$ cat src/rtl/age_issue_queue.sv
// Out-of-order issue queue: holds dispatched ops until operands and FU are ready,
// then issues the oldest eligible entry, tracked by an age matrix.
module age_issue_queue #(
  parameter int DEPTH     = 8,
  parameter int PAYLOAD_W = 128,
  parameter int PREG_W    = 7,
  parameter int ROB_W     = 3,
  parameter int FU_W      = 3,
  parameter int NUM_WAKE  = 2
) (
  input  logic                         clk,
  input  logic                         rst,
  input  logic                         in_valid,
  output logic                         in_ready,
  input  logic [PAYLOAD_W-1:0]         in_payload,
  input  logic [PREG_W-1:0]            in_rs1,
  input  logic [PREG_W-1:0]            in_rs2,
  input  logic                         in_rs1_rdy,
  input  logic                         in_rs2_rdy,
  input  logic [FU_W-1:0]              in_fu_sel,
  input  logic [ROB_W-1:0]             in_rob_idx,
  input  logic [NUM_WAKE-1:0]          wk_valid,
  input  logic [NUM_WAKE*PREG_W-1:0]   wk_tag,
  input  logic [2**FU_W-1:0]           fu_ready,
  output logic                         out_valid,
  input  logic                         out_ready,
  output logic [PAYLOAD_W-1:0]         out_payload,
  output logic [PREG_W-1:0]            out_rs1,
  output logic [PREG_W-1:0]            out_rs2,
  output logic [FU_W-1:0]              out_fu_sel,
  output logic [ROB_W-1:0]             out_rob_idx,
  input  logic                         flush,
  input  logic [2**ROB_W-1:0]          flush_mask,
  output logic [$clog2(DEPTH+1)-1:0]   count
);

  localparam int CNT_W = $clog2(DEPTH+1);
  localparam int IDX_W = $clog2(DEPTH);

  // Tag 0 is the hardwired-ready register, so it never counts as a broadcast hit.
  function automatic logic wake_hit(input logic [PREG_W-1:0] tag,
                                    input logic [NUM_WAKE-1:0] wv,
                                    input logic [NUM_WAKE*PREG_W-1:0] wt);
    logic hit;
    hit = 1'b0;
    for (int k = 0; k < NUM_WAKE; k++)
      if (wv[k] && wt[k*PREG_W +: PREG_W] == tag && tag != '0) hit = 1'b1;
    return hit;
  endfunction

  logic [DEPTH-1:0]     valid_reg, rs1_rdy_reg, rs2_rdy_reg;
  logic [DEPTH-1:0]     age_reg [DEPTH];
  logic [CNT_W-1:0]     count_reg;
  logic [PAYLOAD_W-1:0] payload_mem [DEPTH];
  logic [PREG_W-1:0]    rs1_mem [DEPTH];
  logic [PREG_W-1:0]    rs2_mem [DEPTH];
  logic [FU_W-1:0]      fu_sel_mem [DEPTH];
  logic [ROB_W-1:0]     rob_idx_mem [DEPTH];

  logic [DEPTH-1:0] rs1_hit, rs2_hit, kill, elig, sel;
  logic [DEPTH-1:0] valid_next;
  logic [CNT_W-1:0] count_next;
  logic [IDX_W-1:0] sel_idx, alloc_idx;
  logic             dispatch_fire, issue_fire, in_op1_rdy, in_op2_rdy;

  generate
    for (genvar gi = 0; gi < DEPTH; gi++) begin : g_entry
      logic             op1_rdy, op2_rdy;
      logic [DEPTH-1:0] older_elig;
      assign rs1_hit[gi] = wake_hit(rs1_mem[gi], wk_valid, wk_tag);
      assign rs2_hit[gi] = wake_hit(rs2_mem[gi], wk_valid, wk_tag);
      assign op1_rdy     = rs1_rdy_reg[gi] | rs1_hit[gi] | (rs1_mem[gi] == '0);
      assign op2_rdy     = rs2_rdy_reg[gi] | rs2_hit[gi] | (rs2_mem[gi] == '0);
      assign kill[gi]    = flush & flush_mask[rob_idx_mem[gi]];
      // A killed entry must not be offered for issue in the flush cycle.
      assign elig[gi]    = valid_reg[gi] & ~kill[gi] & op1_rdy & op2_rdy &
                           fu_ready[fu_sel_mem[gi]];
      for (genvar gj = 0; gj < DEPTH; gj++) begin : g_col
        assign older_elig[gj] = elig[gj] & age_reg[gj][gi];
      end
      assign sel[gi] = elig[gi] & ~(|older_elig);
    end
  endgenerate

  always_comb begin
    sel_idx   = '0;
    alloc_idx = '0;
    for (int i = 0; i < DEPTH; i++)
      if (sel[i]) sel_idx = IDX_W'(i);
    for (int i = DEPTH - 1; i >= 0; i--)
      if (!valid_reg[i]) alloc_idx = IDX_W'(i);
  end

  assign in_ready      = (count_reg < CNT_W'(DEPTH));
  assign out_valid     = |elig;
  assign issue_fire    = out_valid & out_ready;
  assign dispatch_fire = in_valid & in_ready & ~(flush & flush_mask[in_rob_idx]);
  assign in_op1_rdy    = in_rs1_rdy | wake_hit(in_rs1, wk_valid, wk_tag) | (in_rs1 == '0);
  assign in_op2_rdy    = in_rs2_rdy | wake_hit(in_rs2, wk_valid, wk_tag) | (in_rs2 == '0);

  assign out_payload = payload_mem[sel_idx];
  assign out_rs1     = rs1_mem[sel_idx];
  assign out_rs2     = rs2_mem[sel_idx];
  assign out_fu_sel  = fu_sel_mem[sel_idx];
  assign out_rob_idx = rob_idx_mem[sel_idx];
  assign count       = count_reg;

  always_comb begin
    valid_next = valid_reg & ~kill;
    if (issue_fire) valid_next = valid_next & ~sel;
    if (dispatch_fire) valid_next[alloc_idx] = 1'b1;
    count_next = '0;
    for (int i = 0; i < DEPTH; i++)
      count_next = count_next + CNT_W'(valid_next[i]);
  end

  always_ff @(posedge clk) begin
    if (rst) begin
      valid_reg   <= '0;
      rs1_rdy_reg <= '0;
      rs2_rdy_reg <= '0;
      count_reg   <= '0;
      for (int i = 0; i < DEPTH; i++) age_reg[i] <= '0;
    end else begin
      valid_reg   <= valid_next;
      count_reg   <= count_next;
      rs1_rdy_reg <= rs1_rdy_reg | rs1_hit;
      rs2_rdy_reg <= rs2_rdy_reg | rs2_hit;
      if (dispatch_fire) begin
        rs1_rdy_reg[alloc_idx] <= in_op1_rdy;
        rs2_rdy_reg[alloc_idx] <= in_op2_rdy;
        // Newcomer is younger than every entry currently resident.
        age_reg[alloc_idx] <= '0;
        for (int i = 0; i < DEPTH; i++) age_reg[i][alloc_idx] <= valid_reg[i];
      end
    end
  end

  always_ff @(posedge clk) begin
    if (dispatch_fire) begin
      payload_mem[alloc_idx] <= in_payload;
      rs1_mem[alloc_idx]     <= in_rs1;
      rs2_mem[alloc_idx]     <= in_rs2;
      fu_sel_mem[alloc_idx]  <= in_fu_sel;
      rob_idx_mem[alloc_idx] <= in_rob_idx;
    end
  end

endmodule

$ cat config.mk
export PLATFORM = ihp-sg13g2
export DESIGN_NAME = age_issue_queue
export DESIGN_NICKNAME = d
export VERILOG_FILES = /design/src/rtl/age_issue_queue.sv
export SDC_FILE = /design/constraint.sdc
export NUM_CORES = 2
export LEC_CHECK = 0
export CAP_MARGIN = 40
export CORE_MARGIN = 17
export CORE_UTILIZATION = 31
export DETAILED_ROUTE_END_ITERATION = 10
export DONT_BUFFER_PORTS = 1
export PLACE_DENSITY_LB_ADDON = 0.08
export SETUP_SLACK_MARGIN = 0.4
export SYNTH_ARGS = -nofsm -noshare
export SYNTH_HDL_FRONTEND = slang
export SYNTH_SLANG_ARGS = --single-unit
$ cat constraint.sdc
create_clock -name clk -period 3.1 [get_ports clk]
set_input_delay 0.465 -clock clk [delete_from_list [all_inputs] [get_ports clk]]
set_output_delay 0.465 -clock clk [all_outputs]
set_load 0.005 [all_outputs]
=== Word-level counts from Yosys, hierarchy flattened ===
Memories as Yosys holds them, arrays and structs flattened.
Cells that the tools add are included.

* Output and inout bits: 154
* Register bits: 28
* Word-level logic and storage cells: 795
* RAM bits: 1248
* Memories: 6

* Bitwise operators: 432
* Reduce and logical (&&, ||, !) cells: 118
* Add/sub/neg operators: 7
* Eq/ne operators: 44
* Multiplexer cells: 164
* Order comparisons: 20

{| class="wikitable"
|+ Memory list
! memory !! depth !! width !! rd ports !! clocked after Yosys merged registers in !! wr ports !! RTL line !! source
|-
| payload_mem || 8 || 128 || 1 || 0 || 1 || 54 || <nowiki>logic [PAYLOAD_W-1:0] payload_mem [DEPTH];</nowiki>
|-
| age_reg || 8 || 8 || 8 || 0 || 9 || 52 || <nowiki>logic [DEPTH-1:0] age_reg [DEPTH];</nowiki>
|-
| rs1_mem || 8 || 7 || 9 || 0 || 1 || 55 || <nowiki>logic [PREG_W-1:0] rs1_mem [DEPTH];</nowiki>
|-
| rs2_mem || 8 || 7 || 9 || 0 || 1 || 56 || <nowiki>logic [PREG_W-1:0] rs2_mem [DEPTH];</nowiki>
|-
| fu_sel_mem || 8 || 3 || 9 || 0 || 1 || 57 || <nowiki>logic [FU_W-1:0] fu_sel_mem [DEPTH];</nowiki>
|-
| rob_idx_mem || 8 || 3 || 9 || 0 || 1 || 58 || <nowiki>logic [ROB_W-1:0] rob_idx_mem [DEPTH];</nowiki>
|}

{| class="wikitable"
|+ Operator list
! kind !! count
|-
| == test 7 bit || 36
|-
| bitwise AND 1 bit || 244
|-
| logical NOT 7 bit || 18
|-
| nonzero test 7 bit || 18
|-
| two-way mux 1 bit || 125
|-
| OR 1 bit || 100
|-
| NOT 1 bit || 81
|-
| logical AND 1 bit || 73
|-
| < comparator 3 x 4 -> 1 bit, second input constant || 18
|-
| OR reduction 8 bit || 9
|-
| binary-select mux 1 bit (select 3 bit) || 17
|-
| two-way mux 3 bit || 14
|-
| two-way mux 8 bit || 5
|-
| == test 3 bit, second input constant || 8
|-
| OR 8 bit || 3
|-
| adder 4 x 1 -> 4 bit || 4
|-
| bitwise AND 8 bit || 2
|-
| bitwise mux 8 bit || 2
|-
| NOT 8 bit || 2
|-
| adder 3 x 1 -> 4 bit || 1
|-
| < comparator 4 bit, second input constant || 1
|-
| adder 2 x 1 -> 3 bit || 1
|-
| demux 1 bit (select 3 bit) || 1
|-
| greater-or-equal comparator 3 x 1 -> 1 bit, second input constant || 1
|-
| adder 1 x 1 -> 2 bit || 1
|}

=== Longest topological paths before layout ===
An unclocked memory read counts as a cell.

* Word-level depth: 27
* Depth in mapped cells: 20
* Mapped depth without buffers: 13

=== Worst setup path before layout ===
Ideal clock, no wire load.

* Path kind: input to output
* Start point: input wk_tag[4]
* End point: output out_payload[107]
* Slack: 0.011 ns
* Arrival: 2.624 ns
* Buffers on the path: 7
* Stages: 17
* Cells stage by stage: buf_16 -> buf_16 -> xor2_1 -> nor4_1 -> a221oi_1 -> nor4_2 -> buf_8 -> a22oi_1 -> and4_1 -> buf_1 -> inv_1 -> nand2_1 -> nor2_1 -> buf_2 -> buf_4 -> buf_1 -> mux4_1

* Longest elaborated chain between the ends: 22
* Elaborated cells on any way between the ends: 221
* Classes of those cells: eq/ne: 16; mux: 39; bitwise: 126; reduce/logical: 39; memory: 1

{| class="wikitable"
|+ Ends and longest elaborated chain
! element !! RTL line !! source
|-
| from (decl) || 23 || <nowiki>input logic [NUM_WAKE*PREG_W-1:0] wk_tag,</nowiki>
|-
| == test 7 bit || 47 || <nowiki>if (wv[k] && wt[k*PREG_W +: PREG_W] == tag && tag != '0) hit = 1'b1;</nowiki>
|-
| logical AND 1 bit (2 in a row) || 47 ||
|-
| two-way mux 1 bit (2 in a row) || 47 ||
|-
| OR 1 bit (2 in a row) || 72 || <nowiki>assign op1_rdy = rs1_rdy_reg[gi] | rs1_hit[gi] | (rs1_mem[gi] == '0);</nowiki>
|-
| bitwise AND 1 bit (3 in a row) || 76 || <nowiki>assign elig[gi] = valid_reg[gi] & ~kill[gi] & op1_rdy & op2_rdy &</nowiki>
|-
| bitwise AND 1 bit || 79 || <nowiki>assign older_elig[gj] = elig[gj] & age_reg[gj][gi];</nowiki>
|-
| OR reduction 8 bit || 81 || <nowiki>assign sel[gi] = elig[gi] & ~(|older_elig);</nowiki>
|-
| NOT 1 bit || 81 ||
|-
| bitwise AND 1 bit || 81 ||
|-
| two-way mux 1 bit || 89 || <nowiki>if (sel[i]) sel_idx = IDX_W'(i);</nowiki>
|-
| two-way mux 3 bit (5 in a row) || 89 ||
|-
| two-way mux 3 bit (*) || 89 ||
|-
| memory read (8 x 128 bit) (*) || -- ||
|-
| to (decl) || 27 || <nowiki>output logic [PAYLOAD_W-1:0] out_payload,</nowiki>
|}

Every way passes the cells marked *; elsewhere a longest branch is shown, timed or not.

==> flow_summary.yaml <==
placement:
  place.gp.congestion: 0.481
  hpwlAfterDp_um: 195000
  placed_cells: 6107
  io_buffers: 0
  dp_slack_ps: -522
min_path:
  hold_depth: 1
  hold_path.class: "input pin to flop"
pwr:
  p_switching_mw: 7.40
  p_sw_share_pct: 17.0
  pwr-share-comb_pct: 7.9
  p_leak_nw: 15600
  power_frac_clock_pct: 34.9
  p_seq_share_pct: 57.3
  power_density_mw_per_mm2: 300
  p_int_mw: 36.1
  peakVddDrop_mv: 5.83
die:
  core_area_mm2: 0.378
  dieHeight_um: 652
  start_util_pct: 31.3
  pin_count: 341
  die-area_mm2: 0.425
  die_w_um: 652
  rows: 162
  taps: 0
final_layout:
  utilization_pct: 38.4
  area_growth_pct: 22.7
  stdcell_count: 6643
  largest_reg_flops: 1024
  drive_gt1_share_pct: 10.8
  final_nets: 6820
timing:
  fanout_violations: 1
  finalCriticalPeriod_ps: 3640
  finalHoldViolCount: 0
  holdWs_ps: 120
  tightest_slew_ps: 881
  slew_headroom_pct: 64.9
  finClkSkew_ps: 13.0
  rsz0062_at_grt: "yes"
  fin_crit_sh_pct: 117
  finalSetupViolations: 149
  max_freq_ghz: 0.275
  slew_violations: 0
  setup_ws_ps: -536
synthesis:
  synth.cell_area_mm2: 0.118
  synth_area_per_cell_um2: 24.7
  yosys.area.top_type: "dfrbpq_1"
  synth-warning-count: 1
  synth_cells: 4796
  ys_seq_elements: 1271
  synth_seq_area_share_pct: 52.6
  ys_types: 43
  synth-main-ff-cell: "dfrbpq_1"
  synthTopCellsByArea: "dfrbpq_1 53%, mux2_1 27%, mux4_1 5.6%"
  synth.top_cell.area_share_pct: 52.6
clock_network:
  clock_path_buffers: 4
  cts_made_buffers: 208
  cts.htree.levels: 5
  cts.sinks: 1271
  worstSkewPairLatency_ps: 450
  cts_root_buffer: "buf_16"
  clk_pin_slew_ps: 30
  cts_tree: "built"
setup_path:
  critical-path-top-delay-family: "buffers and inverters"
  slowest_stage: "dfrbpq_2"
  startpoint_type: "flop"
  crit_top_cell: "buf_1"
  r2r_cells: 44
  path_class: "flop to flop"
  max_stage_delay_ps: 210
  cp.arrival_ps: 3950
  critical_path_depth: 44
  crit_path_end_kind: "flop"
  path_buf_inv: 38
  required_ps: 3410
  path_max_fanout: 4
global_route:
  grt_pass1_wl_um: 381000
  antenna_found_initial: 5
  overflow: 0
  grt_pass1_vias: 43300
  grtUsageTotal_pct: 7.99
  grt_max_degree: 32
detailed_routing:
  drt-initial-drc-count: 1428
  drtAntennaViolNets: 0
  vias: 39400
  dr.pass1.iters: 5
  route.detailed.drc: 0
  via_per_inst: 5.92
  wl_per_cell_um: 40.9
  wl_um: 272000
run_status:
  outcome: "finished with violations"
  violations: "fanout limit, setup timing"
job:
  max_cap_violations: 0
## cell type report
type	instances	area, um^2
timing repair buffer	1010	14100
multi-input combinational	2830	49700
antenna	10	54.4
tie	1271	9220
sequential	1271	62400
inverter	41	247
clock buffer	209	9480
clock inverter	1	5.44
fill	22400	233000
## metal layers
layer,routed length (um),vias to the layer above,track usage [%]
Metal5,142,-,0
Metal4,1590,24,0.000958
Metal3,129000,256,14.1
Metal2,141000,18400,18.2
Metal1,-,20700,-
## final timing paths
check	startpoint	end	slack, ps
max	rs2_mem[0][3]$_DFFE_PP_	rs2_rdy_reg[0]$_SDFF_PP0_	-540
min reg2reg	age_reg[6][6]$_DFFE_PP_	age_reg[6][6]$_DFFE_PP_	280
max reg2reg	rs2_mem[0][3]$_DFFE_PP_	rs2_rdy_reg[0]$_SDFF_PP0_	-540
min	rst	age_reg[0][0]$_DFFE_PP_	120
## synth_stat cells (3+ instances only)
cell and n:
nor2_1 47, and4_1 11, nand3b_1 5, nor4_1 63
a21o_1 20, nand2_1 105, a221oi_1 18, xor2_1 241
and3_1 3, buf_8 23, and4_2 3, nand2b_1 31
xnor2_1 19, o21ai_1 51, mux4_1 173, buf_4 18
a21oi_1 83, nor2b_1 5, or4_1 8, and2_1 9
nand4_1 19, inv_1 37, nand3_1 6, dfrbpq_1 1271
a22oi_1 36, buf_16 33, mux2_1 1787, buf_2 102
a21o_2 3, nor4_2 37, buf_1 477, nor3_1 37
## layout by cell type, fill, tap and decap left out, types with 45 or more instances in the layout
master,synthesis,routed
a21oi_1,83,78
buf_1,477,498
buf_16,33,285
buf_2,102,100
buf_4,18,47
buf_8,23,99
dfrbpq_1,1271,1203
dfrbpq_2,0,68
dlygate4sd3_1,0,190
mux2_1,1787,1786
mux4_1,173,173
nand2_1,105,101
nor2_1,47,45
nor4_2,37,78
o21ai_1,51,51
tiehi,1,1271
xor2_1,241,241
## cell families (layout without fill, tap and decap cells)
logic type | after synthesis | count (layout) | synth area share (%)
AO/OA/AOI/OAI | 213 | 213 | 1.85
XOR/XNOR | 260 | 260 | 3.19
buffers and inverters | 694 | 1261 | 5.86
flip-flops | 1271 | 1271 | 52.6
multiplexers | 1960 | 1960 | 33.0
other | 1 | 1281 | 0.00613
AND/OR/NAND/NOR | 397 | 397 | 3.49
## per-stage QoR
stage / total power, mW / cell area [um^2] / setup TNS, ps
after floorplan: 27.5 / 129000 / 0
after global placement: 28.1 / 129000 / -72870
after detailed placement: 28.2 / 129000 / -65120
after CTS: 43.7 / 143000 / -81860
after global routing: 44.9 / 145000 / -99640
final: 43.5 / 145000 / -41430
## power by group through the flow
stage	combinational, mW	clock (mW)	sequential (mW)
detailed placement	3.08	0	25.1
global placement	3.07	0	25.1
finish	3.41	15.2	24.9
floorplan	2.80	0	24.7
global route	3.76	16.1	25.0
CTS	3.40	15.4	24.9
## timing repair
action / CTS / global route
endpoints found under the setup margin: 153 / 189
pin swaps: 45 / 25
endpoints found under the hold margin: 1005 / 29
gates cloned: 0 / 0
resized for setup: 203 / 104
hold buffers: 164 / 26
setup buffers: 45 / 81
No activity file was read; power rests on OpenSTA's default activity.
